===== src/rtl/cdb_arbiter.sv =====
// Completion arbiter: one holding register per FU, round-robin grant of up to
// WAYS held entries per cycle (at most one branch), registered CDB lane outputs.
`ifndef SUPERSCALAR_WAYS
`define SUPERSCALAR_WAYS 3
`endif

module cdb_arbiter #(
  parameter int NUM_FU = 5,
  parameter int WAYS   = `SUPERSCALAR_WAYS,
  parameter int PR_W   = 6,
  parameter int ROB_W  = 5,
  parameter int XLEN   = 32
) (
  input  logic                             clock,
  input  logic                             reset,
  input  logic                             squash,
  input  logic [NUM_FU-1:0]                fu_valid,
  input  logic [NUM_FU*PR_W-1:0]           fu_pr_idx,
  input  logic [NUM_FU*ROB_W-1:0]          fu_rob_idx,
  input  logic [NUM_FU*XLEN-1:0]           fu_dest_value,
  input  logic [NUM_FU-1:0]                fu_take_branch,
  input  logic [NUM_FU*XLEN-1:0]           fu_target_pc,
  output logic [NUM_FU-1:0]                fu_stall,
  output logic [WAYS-1:0]                  out_valid,
  output logic [WAYS*PR_W-1:0]             out_pr_idx,
  output logic [WAYS*ROB_W-1:0]            out_rob_idx,
  output logic [WAYS*XLEN-1:0]             out_dest_value,
  output logic [WAYS-1:0]                  out_take_branch,
  output logic [WAYS*XLEN-1:0]             out_target_pc,
  output logic [WAYS*$clog2(NUM_FU)-1:0]   out_fu_id
);

  localparam int FU_W  = $clog2(NUM_FU);
  localparam int CNT_W = $clog2(WAYS + 1);

  logic [NUM_FU-1:0] hold_valid;
  logic [PR_W-1:0]   hold_pr_p0  [NUM_FU];
  logic [ROB_W-1:0]  hold_rob_p0 [NUM_FU];
  logic [XLEN-1:0]   hold_val_p0 [NUM_FU];
  logic [XLEN-1:0]   hold_pc_p0  [NUM_FU];
  logic [NUM_FU-1:0] hold_br_p0;
  logic [FU_W-1:0]   rr_ptr;

  logic [NUM_FU-1:0] grant;
  logic [NUM_FU-1:0] capture;
  logic [WAYS-1:0]   lane_vld;
  logic [FU_W-1:0]   lane_sel [WAYS];
  logic [CNT_W-1:0]  gcnt;
  logic              br_used;
  logic [FU_W-1:0]   last_fu;
  logic [FU_W:0]     scan;
  logic [FU_W-1:0]   idx;
  logic [FU_W-1:0]   rr_next;

  // Grant scan over registered holds only; a second branch is skipped without using a lane
  always_comb begin
    grant    = '0;
    lane_vld = '0;
    gcnt     = '0;
    br_used  = 1'b0;
    last_fu  = rr_ptr;
    scan     = '0;
    idx      = '0;
    for (int j = 0; j < WAYS; j++) lane_sel[j] = '0;
    for (int k = 0; k < NUM_FU; k++) begin
      scan = {1'b0, rr_ptr} + (FU_W+1)'(k);
      if (scan >= (FU_W+1)'(NUM_FU)) scan = scan - (FU_W+1)'(NUM_FU);
      idx = scan[FU_W-1:0];
      if (hold_valid[idx] && (gcnt < CNT_W'(WAYS)) && !(br_used && hold_br_p0[idx])) begin
        grant[idx] = 1'b1;
        for (int j = 0; j < WAYS; j++) begin
          if (gcnt == CNT_W'(j)) begin
            lane_sel[j] = idx;
            lane_vld[j] = 1'b1;
          end
        end
        gcnt    = gcnt + 1'b1;
        br_used = br_used | hold_br_p0[idx];
        last_fu = idx;
      end
    end
  end

  assign fu_stall = hold_valid & ~grant & {NUM_FU{~squash}};
  assign capture  = fu_valid & ~fu_stall & {NUM_FU{~squash}};
  assign rr_next  = (last_fu == FU_W'(NUM_FU - 1)) ? '0 : last_fu + 1'b1;

  // Stage p0: FU holding registers and arbitration state
  always_ff @(posedge clock) begin
    if (reset) begin
      hold_valid <= '0;
      rr_ptr     <= '0;
    end else if (squash) begin
      hold_valid <= '0;
    end else begin
      hold_valid <= capture | (hold_valid & ~grant);
      if (gcnt != '0) rr_ptr <= rr_next;
    end
  end

  always_ff @(posedge clock) begin
    for (int i = 0; i < NUM_FU; i++) begin
      if (capture[i]) begin
        hold_pr_p0[i]  <= fu_pr_idx[i*PR_W +: PR_W];
        hold_rob_p0[i] <= fu_rob_idx[i*ROB_W +: ROB_W];
        hold_val_p0[i] <= fu_dest_value[i*XLEN +: XLEN];
        hold_pc_p0[i]  <= fu_target_pc[i*XLEN +: XLEN];
        hold_br_p0[i]  <= fu_take_branch[i];
      end
    end
  end

  // Stage p1: registered lane outputs; unused lanes carry zero payload
  always_ff @(posedge clock) begin
    if (reset || squash) begin
      out_valid       <= '0;
      out_pr_idx      <= '0;
      out_rob_idx     <= '0;
      out_dest_value  <= '0;
      out_take_branch <= '0;
      out_target_pc   <= '0;
      out_fu_id       <= '0;
    end else begin
      out_valid <= lane_vld;
      for (int j = 0; j < WAYS; j++) begin
        if (lane_vld[j]) begin
          out_pr_idx[j*PR_W +: PR_W]     <= hold_pr_p0[lane_sel[j]];
          out_rob_idx[j*ROB_W +: ROB_W]  <= hold_rob_p0[lane_sel[j]];
          out_dest_value[j*XLEN +: XLEN] <= hold_val_p0[lane_sel[j]];
          out_take_branch[j]             <= hold_br_p0[lane_sel[j]];
          out_target_pc[j*XLEN +: XLEN]  <= hold_pc_p0[lane_sel[j]];
          out_fu_id[j*FU_W +: FU_W]      <= lane_sel[j];
        end else begin
          out_pr_idx[j*PR_W +: PR_W]     <= '0;
          out_rob_idx[j*ROB_W +: ROB_W]  <= '0;
          out_dest_value[j*XLEN +: XLEN] <= '0;
          out_take_branch[j]             <= 1'b0;
          out_target_pc[j*XLEN +: XLEN]  <= '0;
          out_fu_id[j*FU_W +: FU_W]      <= '0;
        end
      end
    end
  end

endmodule


===== config.mk =====
export PLATFORM = asap7
export DESIGN_NAME = cdb_arbiter
export DESIGN_NICKNAME = d
export VERILOG_FILES = /design/src/rtl/cdb_arbiter.sv
export SDC_FILE = /design/constraint.sdc
export NUM_CORES = 1
export LEC_CHECK = 0
export BUFFER_PORTS_ARGS = -buffer_cell BUFx3_ASAP7_75t_R
export CAP_MARGIN = 20
export CORE_UTILIZATION = 45
export CORNER = TC
export DETAILED_ROUTE_END_ITERATION = 10
export PLACE_DENSITY = 0.78
export SYNTH_ARGS = -nofsm -noshare
export SYNTH_HDL_FRONTEND = slang
export SYNTH_SLANG_ARGS = --single-unit

===== constraint.sdc =====
# times in ps, capacitances in fF
create_clock -name clock -period 719 [get_ports clock]
set_input_delay 71.9 -clock clock [delete_from_list [all_inputs] [get_ports clock]]
set_output_delay 71.9 -clock clock [all_outputs]
set_load 2 [all_outputs]

Word-level counts from Yosys, hierarchy flattened
Memories as Yosys holds them, arrays and structs flattened. A register that Yosys moved wholly into a read port is not among the register bits.
Index checks and enable logic that the tools add are counted.
{"block": "classes", "n_lt_le_gt_ge": 22, "eq_ne": 9, "addsub": 14, "n_bitwise": 18, "n_reduce_logical": 32, "muxes": 105}
{"operator": "3-bit two-way mux", "n": 28}
{"operator": "1-bit two-way mux", "n": 46}
{"operator": "1-bit binary-select mux with 3-bit select", "n": 13}
{"operator": "9-bit two-way mux", "n": 4}
{"operator": "3-bit by 4-bit less-than comparator with 1-bit output, second input constant", "n": 8}
{"operator": "5-bit two-way mux", "n": 5}
{"operator": "5-bit OR", "n": 5}
{"operator": "5-bit bitwise AND", "n": 4}
{"operator": "1-bit logical AND", "n": 17}
{"operator": "4-bit by 3-bit >= comparator with 1-bit output, second input constant", "n": 4}
{"operator": "1-bit demux with 3-bit select", "n": 5}
{"operator": "3-bit by 1-bit >= comparator with 1-bit output, second input constant", "n": 5}
{"operator": "3-bit subtractor, second input constant", "n": 5}
{"operator": "5-bit inverter", "n": 2}
{"operator": "2-bit by 1-bit adder with 2-bit output, second input constant", "n": 4}
{"operator": "3-bit by 2-bit adder with 4-bit output, second input constant", "n": 2}
{"operator": "2-bit by 1-bit equality test with 1-bit output, second input constant", "n": 4}
{"operator": "2-bit equality test, second input constant", "n": 4}
{"operator": "2-bit zero test", "n": 4}
{"operator": "2-bit less-than comparator, second input constant", "n": 4}
{"operator": "2-bit two-way mux", "n": 4}
{"operator": "2-bit OR reduction", "n": 4}
{"operator": "3-bit by 1-bit adder with 4-bit output, second input constant", "n": 1}
{"operator": "3-bit by 3-bit adder with 4-bit output, second input constant", "n": 1}
{"operator": "other kinds (9)", "n": 17}
{"block": "word_totals", "mem_bits_rw": 375, "wordCells": 218, "regBits": 28, "inputBits": 388, "output_inout_bits": 245, "n_memories": 4}
{"memory": "hold_pc_p0", "depth": 5, "word_bits": 32, "read_ports": 3, "rd_ports_with_merged_regs": 3, "wr": 5, "line_no": "40", "rtl": "logic [XLEN-1:0] hold_pc_p0 [NUM_FU];"}
{"memory": "hold_val_p0", "depth": 5, "word_bits": 32, "read_ports": 3, "rd_ports_with_merged_regs": 3, "wr": 5, "line_no": "39", "rtl": "logic [XLEN-1:0] hold_val_p0 [NUM_FU];"}
{"memory": "hold_pr_p0", "depth": 5, "word_bits": 6, "read_ports": 3, "rd_ports_with_merged_regs": 3, "wr": 5, "line_no": "37", "rtl": "logic [PR_W-1:0] hold_pr_p0 [NUM_FU];"}
{"memory": "hold_rob_p0", "depth": 5, "word_bits": 5, "read_ports": 3, "rd_ports_with_merged_regs": 3, "wr": 5, "line_no": "38", "rtl": "logic [ROB_W-1:0] hold_rob_p0 [NUM_FU];"}

Longest topological paths before layout
Gate-level depths: netlist (run 1).
{"block": "depth", "depth_word": 29, "mapped_depth": 18, "ltp_nobuf": 13}

Least setup slack after synthesis (run 1)
Ideal clock, no wire load.
{"block": "synth_timing", "path_type": "register to register", "from": "register rr_ptr[0]", "to": "memory hold_val_p0[0][17]", "required_time_ps": 701.5, "path_buffers": 6, "setup_ps": 17.5, "synth_period_minus_slack_ps": 563.9, "path_slack_ps": 155.1, "path_stages_with_launch": 19, "t_arrival_ps": 546.4, "path_cell_list": "DFFHQNx1 -> BUFx6f -> AND2x2 -> AO21x1 -> AO221x1 -> OA22x2 -> BUFx3 -> OR3x1 -> AO21x1 -> AOI211x1 -> OA21x2 -> BUFx6f -> AOI221x1 -> OR3x1 -> BUFx3 -> BUFx6f -> BUFx6f -> NAND2x1 -> OA21x2"}
{"item": "start: declaration", "line_no": "42", "rtl": "logic [FU_W-1:0] rr_ptr;"}
{"item": "start signal: assignment", "line_no": "97", "rtl": "if (gcnt != '0) rr_ptr <= rr_next;"}
{"item": "end: declaration", "line_no": "39"}

Worst setup path in the final report (run 1)
{"block": "layout_timing", "from": "register rr_ptr[0]", "to": "register out_target_pc[74] (read register of hold_pc_p0)"}
{"block": "layout_between", "elab_chain_cells": 23, "word_cells_on_any_way": 95, "cone_classes": "add/sub: 12; order compare: 9; eq/ne: 4; mux: 49; bitwise: 4; reduce/logical: 17"}
{"item": "3-bit by 1-bit adder with 4-bit output, or another cell as far along", "line_no": "66", "rtl": "scan = {1'b0, rr_ptr} + (FU_W+1)'(k);"}
{"item": "4-bit by 3-bit >= comparator with 1-bit output, or another cell as far along", "line_no": "67", "rtl": "if (scan >= (FU_W+1)'(NUM_FU)) scan = scan - (FU_W+1)'(NUM_FU);"}
{"item": "3-bit two-way mux, or another cell as far along", "line_no": "67"}
{"item": "1-bit binary-select mux with 3-bit select, or another cell as far along", "line_no": "69, 78"}
{"item": "1-bit two-way mux, on equally long branches", "line_no": "69, 78"}
{"item": "1-bit logical AND or 2-bit less-than comparator (tied branches)", "line_no": "69", "rtl": "if (hold_valid[idx] && (gcnt < CNT_W'(WAYS)) && !(br_used && hold_br_p0[idx])) begin"}
{"item": "1-bit zero test or 1-bit logical AND (tied branches)", "line_no": "69"}
{"item": "1-bit logical AND", "line_no": "69"}
{"item": "[7 not listed]"}
{"item": "1-bit logical AND", "line_no": "69"}
{"item": "2-bit two-way mux or 1-bit two-way mux (tied branches)", "line_no": "69"}
{"item": "2-bit less-than comparator or 1-bit logical AND (tied branches)", "line_no": "69"}
{"item": "1-bit logical AND or 1-bit zero test (tied branches)", "line_no": "69"}
{"item": "1-bit logical AND", "line_no": "69"}
{"item": "3-bit two-way mux", "line_no": "69"}
{"item": "1-bit inverter (no source line)"}
{"item": "2-bit OR reduction (no source line)"}
{"item": "end: declaration", "line_no": "29", "rtl": "output logic [WAYS*XLEN-1:0] out_target_pc,"}
Several ways; a longest one is shown, not always the timed one. The select of a mux whose other input is x is not followed.
A chain may end at the register's enable or synchronous reset.

==> results of run 1 <==
## routing by layer
layer / up-vias / track usage / wire length (um)
M7: - / 0.0000452 / 0
M6: 0 / 0.00150 / 22
M5: 14 / 0.0551 / 1000
M4: 762 / 0.0642 / 2570
M3: 4351 / 0.298 / 7470
M2: 22341 / 0.333 / 5260
M1: 15273 / - / -
## repair_timing
action                                 CTS  global route
pin swaps                                1             3
endpoints found under the hold margin  387             4
setup endpoints to repair                4            89
hold buffers                           395             4
gates resized for setup                  3             5
setup buffers                            0            13
## registers in the layout, summed over array words and instances (netlist names)
signal	count
out_take_branch	3
rr_ptr	3
out_rob_idx	15
hold_pr_p0	30
hold_rob_p0	25
out_valid	3
hold_val_p0	160
out_dest_value	96
out_target_pc	96
hold_pc_p0	160
hold_valid	5
out_pr_idx	18
out_fu_id	9
hold_br_p0	5
## worst paths after layout
path	cells after the start	slack [ps]	end
worst min-delay path	3	5	hold_val_p0[3][12]
worst max register to register	14	-15	out_target_pc[74]
worst min register to register	2	73	out_target_pc[83]
worst max-delay path	14	-15	out_target_pc[74]
## area by class of cell
cell class	count	area, sq um
flip-flops and latches	628	183
clock inverters	16	2.49
inverters	264	11.6
clock buffers	52	15.2
repair buffers	1128	98.0
multi-input cells	2662	265
well taps	303	8.84
fillers	5194	492
## per-stage QoR
| step | setup TNS, ps | utilization |
|---|---|---|
| finish | -139 | 0.543 |
| global route | -0.574 | 0.543 |
| CTS | 0 | 0.541 |
| detailed placement | 0 | 0.498 |
| global placement | 0 | 0.498 |
| floorplan | 0 | - |
## cell families (layout without fill, tap and decap cells)
logic type | Yosys count | count (layout)
XOR/XNOR | 9 | 9
AND/OR/NAND/NOR | 1292 | 1292
AO/OA/AOI/OAI | 1361 | 1361
buffers and inverters | 645 | 1460
flip-flops | 628 | 628
## power by group through the flow
stage	combinational, uW	sequential (uW)	clock [uW]
finish	2970	1700	866
CTS	2910	1700	866
global route	3050	1710	896
detailed placement	2860	1730	0
floorplan	2410	1670	0
global placement	2840	1730	0
## worst max-delay path: stages, from the launching register on
cell and delay, ps:
DFFHQNx2 76, BUFx3 41, AND2x4 31, NAND2x1 33, OAI21x1 18, OA33x2 56, AND3x2 31, OR3x2 47
OA33x2 51, OA21x2 44, AND2x2 34, AO221x2 45, BUFx10 39, AO21x1 55, AOI221x1 18
## cell usage in the layout (no fill, tap or decap), drive strengths merged, types with 3 or more instances in the layout
cell and count:
OR4 84, BUF 1180, NAND3 4, OA31 4
CKINVDC 4, INV 276, AO32 12, OR2 91
OAI22 3, DFFHQN 628, XNOR2 7, AOI221 82
AOI22 5, OA33 3, OA21 176, AO221 16
AND4 147, OR3 92, AND2 45, OA22 7
NOR2 249, AOI211 3, AOI21 155, AND5 3
NAND2 338, AND3 237, OA211 89, OAI21 88
AO31 4, AO21 710
==> reports/metrics.yaml, run 1 <==
power:
  clock_power_share: 0.156
  power_uw: 5540
  p_per_area_nw_per_um2: 9480
  power_switching_share: 0.420
  seq_power_share: 0.307
  switchingPower_uw: 2330
  leakagePower_uw: 0.535
  ir_worst_vdd_uv: 7980
  combPwrFrac: 0.536
  p_int_uw: 3210
synth:
  synth-simple-area-share: 0.240
  synth_async_sr_flop_share: 0
  syn_nets: 4323
  synth_seq_cells: 628
  avgSynthCellArea_sq_um: 0.125
  yosysMostFrequentCell: "AO21x1"
  yosys_warnings: 13
  syn-cell-area_sq_um: 491
  synth_cell_types: 45
  yosys.area.top_type: "DFFHQNx1"
  synthTopCellsByCount: "AO21x1 (690), DFFHQNx1 (628), NAND2x1 (337)"
  synthAdderAreaFrac: 0
  syn_inst: 3935
  synth_compound_area_frac: 0.296
  synthTopCellsByArea: "DFFHQNx1 (37%), AO21x1 (12%), NAND2x1 (6.0%)"
  synth_comb_area_leader: "compound AO/OA/AOI/OAI gates"
  synth_ff_type: "DFFHQNx1"
  synthXorXnorAreaFrac: 0.00294
  ys_seq_area_frac: 0.373
  synth_top_area_frac: 0.373
routing:
  first_pass_iters: 5
  drt-vias-per-instance: 8.46
  wl_per_cell_um: 3.23
  drtAntennaViolNets: 0
  drc: 0
  drtIter0Drc: 1264
  num_vias: 42741
  wl_um: 16300
layout:
  nNetsFinal: 5110
  syn2layout_area_growth_pct: 19.0
  design_area_sq_um: 584
  fin_cells: 5053
  drive_gt1_frac: 0.352
  antennaDiodeCount: 0
clock_network:
  h-tree-depth: 2
  clkTransAtPathRegs_ps: 22
  cts_tree: "done"
  clock_sinks: 628
  clk_latency_ps: 102
  cts_buffers: 38
  cts_max_path_buffers: 3
  clock-root-buffer: "BUFx8"
sta:
  skew_ps: 10.5
  setup_slack_ps: -15.1
  finalHoldViolations: 0
  min_period_ps: 734
  period_share: 1.02
  setup_viol: 19
  fmax_ghz: 1.36
  tightest_slew_ps: 322
  report.final.slew_viol_count: 7
  slew_headroom: -0.00667
  hold_slack_ps: 4.91
job:
  maxCapViolations: 0
critical_path:
  path_class: "register to register"
  reg2reg_from: "rr_ptr[0]"
  start_kind: "register"
  crit_arrival_ps: 810
  endpoint_kind: "register"
  cp_max_fo: 104
  required_ps: 795
  crit_path_start: "rr_ptr[0]"
place:
  postPlaceCellArea_sq_um: 536
  portBuffers: 632
  place.gp.congestion: 0.622
  place_ws_ps: 28.8
  placedCellCount: 4573
  hpwl_um: 10800
grt:
  grt_pass1_wl_um: 23200
  grt_pass1_vias: 37559
  grt_max_degree: 153
  overflow: 0
  grtUsageTotal: 0.153
floorplan:
  start_util: 0.456
  dieArea_sq_um: 1230
  die_h_um: 35.0
  ioPinCount: 633
  die_x_um: 35.0
  coreArea_sq_um: 1080
  rows: 121
worst_hold_path:
  holdCritStartpoint: "fu_dest_value[108]"
  hold_path_class: "input port to register"
outcome:
  violations: "slew limit, setup timing"
  status: "finished, violations left"
Power figures use the tool's default switching activity.
==> run 2, diff against run 1 <==
--- a/config.mk
+++ b/config.mk
@@ -7,10 +7,10 @@
 export LEC_CHECK = 0
 export BUFFER_PORTS_ARGS = -buffer_cell BUFx3_ASAP7_75t_R
 export CAP_MARGIN = 20
-export CORE_UTILIZATION = 45
+export CORE_UTILIZATION = 51
 export CORNER = TC
 export DETAILED_ROUTE_END_ITERATION = 10
-export PLACE_DENSITY = 0.78
+export PLACE_DENSITY = 0.86
 export SYNTH_ARGS = -nofsm -noshare
 export SYNTH_HDL_FRONTEND = slang
 export SYNTH_SLANG_ARGS = --single-unit
==> reports/metrics.yaml, run 2 (synthesis gave the netlist of run 1 again) <==
outcome:
  status: "finished, violations left"
  violations: "slew limit, setup timing"
power:
  leakagePower_uw: 0.532
  p_per_area_nw_per_um2: 9530
  ir_worst_vdd_uv: 7480
critical_path:
  cp_max_fo: 97
  start_kind: "register"
  crit_arrival_ps: 828
  reg2reg_from: "rr_ptr[1]"
  rr_endpoint: "out_pr_idx[11]"
  path_class: "register to register"
  rrSetupSlack_ps: -22
  ff2ff_path_depth: 14
  endpoint_kind: "register"
  required_ps: 806
routing:
  drtIter0Drc: 1100
  wl_m2_um: 4870
  highest_layer: "M7"
  drt-vias-per-instance: 8.54
  wl_per_cell_um: 3.17
  wl_m4_um: 2620
  drtAntennaViolNets: 0
  wl_m3_um: 7400
  drc: 0
  wl_um: 15900
  num_vias: 42901
  first_pass_iters: 7
place:
  place_ws_ps: 29.1
  place.gp.congestion: 0.625
  hpwl_um: 10500
  portBuffers: 632
  placedCellCount: 4560
sta:
  rsz0062_at_grt: "true"
  min_period_ps: 741
  fmax_ghz: 1.35
  setup_tns_ps: -247
  skew_ps: 12.2
  hold_slack_ps: 4.09
  period_share: 1.03
  setup_viol: 28
  report.final.slew_viol_count: 48
  finalHoldViolations: 0
  setup_slack_ps: -22.2
  slew_headroom: -0.144
  tightest_slew_ps: 366
grt:
  grtUsageTotal: 0.168
  grt_pass1_wl_um: 22800
  overflow: 0
  grt_pass1_vias: 38488
  grt_max_degree: 144
layout:
  final_cell_mix: "AO21x1 (690), BUFx3 (683), DFFHQNx1 (626), BUFx2 (390), NAND2x1 (336)"
  fin_util: 0.611
  syn2layout_area_growth_pct: 18.6
  final_common_cell: "AO21x1"
  fin_cells: 5025
  top_regs: "hold_pc_p0: 160 flops, hold_val_p0: 160 flops"
  drive_gt1_frac: 0.350
  antennaDiodeCount: 0
  nNetsFinal: 5098
clock_network:
  cts_buffers: 38
  clk_latency_ps: 103
  clock_sinks: 628
  clock-root-buffer: "BUFx8"
  cts_max_path_buffers: 3
  cts_tree: "done"
  h-tree-depth: 2
  clkTransAtPathRegs_ps: 24
worst_hold_path:
  whs_path_depth: 3
  hold_path_class: "input port to register"
  hold-path-endpoint: "hold_val_p0[2][18]"
  holdCritStartpoint: "fu_dest_value[82]"
floorplan:
  coreArea_sq_um: 952
  dieArea_sq_um: 1090
  die_x_um: 33.0
  start_util: 0.515
  die_h_um: 33.0
  rows: 114
  ioPinCount: 633
job:
  maxCapViolations: 0
-- run 2: cell count changes in the layout (fill, tap and decap cells not counted), moves of 2 or more --
| cell | delta |
|---|---|
| BUFx6f | +2 |
| NAND2x2 | -2 |
| INVx5 | -3 |
| BUFx16f | -2 |
| BUFx2 | -10 |
| NAND2x1 | +2 |
| INVx3 | +3 |
-- run 2: worst max path at each step --
stage                          from  slack [ps]                  to  depth (start not counted)
after CTS                 rr_ptr[2]           4         fu_stall[2]                         11
final                     rr_ptr[1]         -22      out_pr_idx[11]                         14
after global routing      rr_ptr[1]          -4      out_pr_idx[11]                         14
after detailed placement  rr_ptr[2]          29  out_dest_value[93]                         13
after floorplan           rr_ptr[0]         155  hold_val_p0[0][17]                         18
after global placement    rr_ptr[2]          39  out_dest_value[83]                         13
-- run 2: metrics by stage --
| step | cell area (sq um) | power, uW |
|---|---|---|
| floorplan | 491 | 4080 |
| global placement | 535 | 4530 |
| detailed placement | 535 | 4560 |
| CTS | 581 | 5450 |
| global route | 582 | 5650 |
| finish | 582 | 5540 |
-- run 2: where the power goes --
| group | switching [uW] | internal, uW |
|---|---|---|
| clock | 399 | 476 |
| sequential | 259 | 1450 |
| combinational | 1670 | 1290 |
-- run 2: metal layers --
| layer | up-vias | track usage |
|---|---|---|
| M5 | 14 | 0.0600 |
| M6 | 4 | 0.000114 |
| M7 | - | 0.000872 |
| M3 | 4688 | 0.340 |
| M1 | 15250 | - |
| M2 | 22097 | 0.364 |
| M4 | 848 | 0.0594 |
-- run 2: final cells by class --
class	instances	area (sq um)
inverters	264	11.6
clock inverters	16	2.43
flip-flops and latches	628	183
repair buffers	1116	96.2
multi-input cells	2662	264
well taps	286	8.34
fillers	4365	371
clock buffers	53	15.6
-- run 2: timing repair --
action / in CTS / in global routing
resized for setup: 2 / 3
hold buffers: 387 / 1
pin swaps: 1 / 3
endpoints found under the setup margin: 3 / 29
setup buffers: 0 / 8
hold endpoints to repair: 386 / 1
-- run 2: worst max-delay path: stages, from the launching register on --
cell and delay (ps):
DFFHQNx2 77, BUFx3 46, NOR2x2 30, AND2x4 31, AO221x1 38, OAI22x1 38
OA31x2 55, AO32x1 48, AO221x1 31, AO31x2 35, OR2x2 31, BUFx10 31
AND4x1 74, NOR2x1 14, AO32x1 32
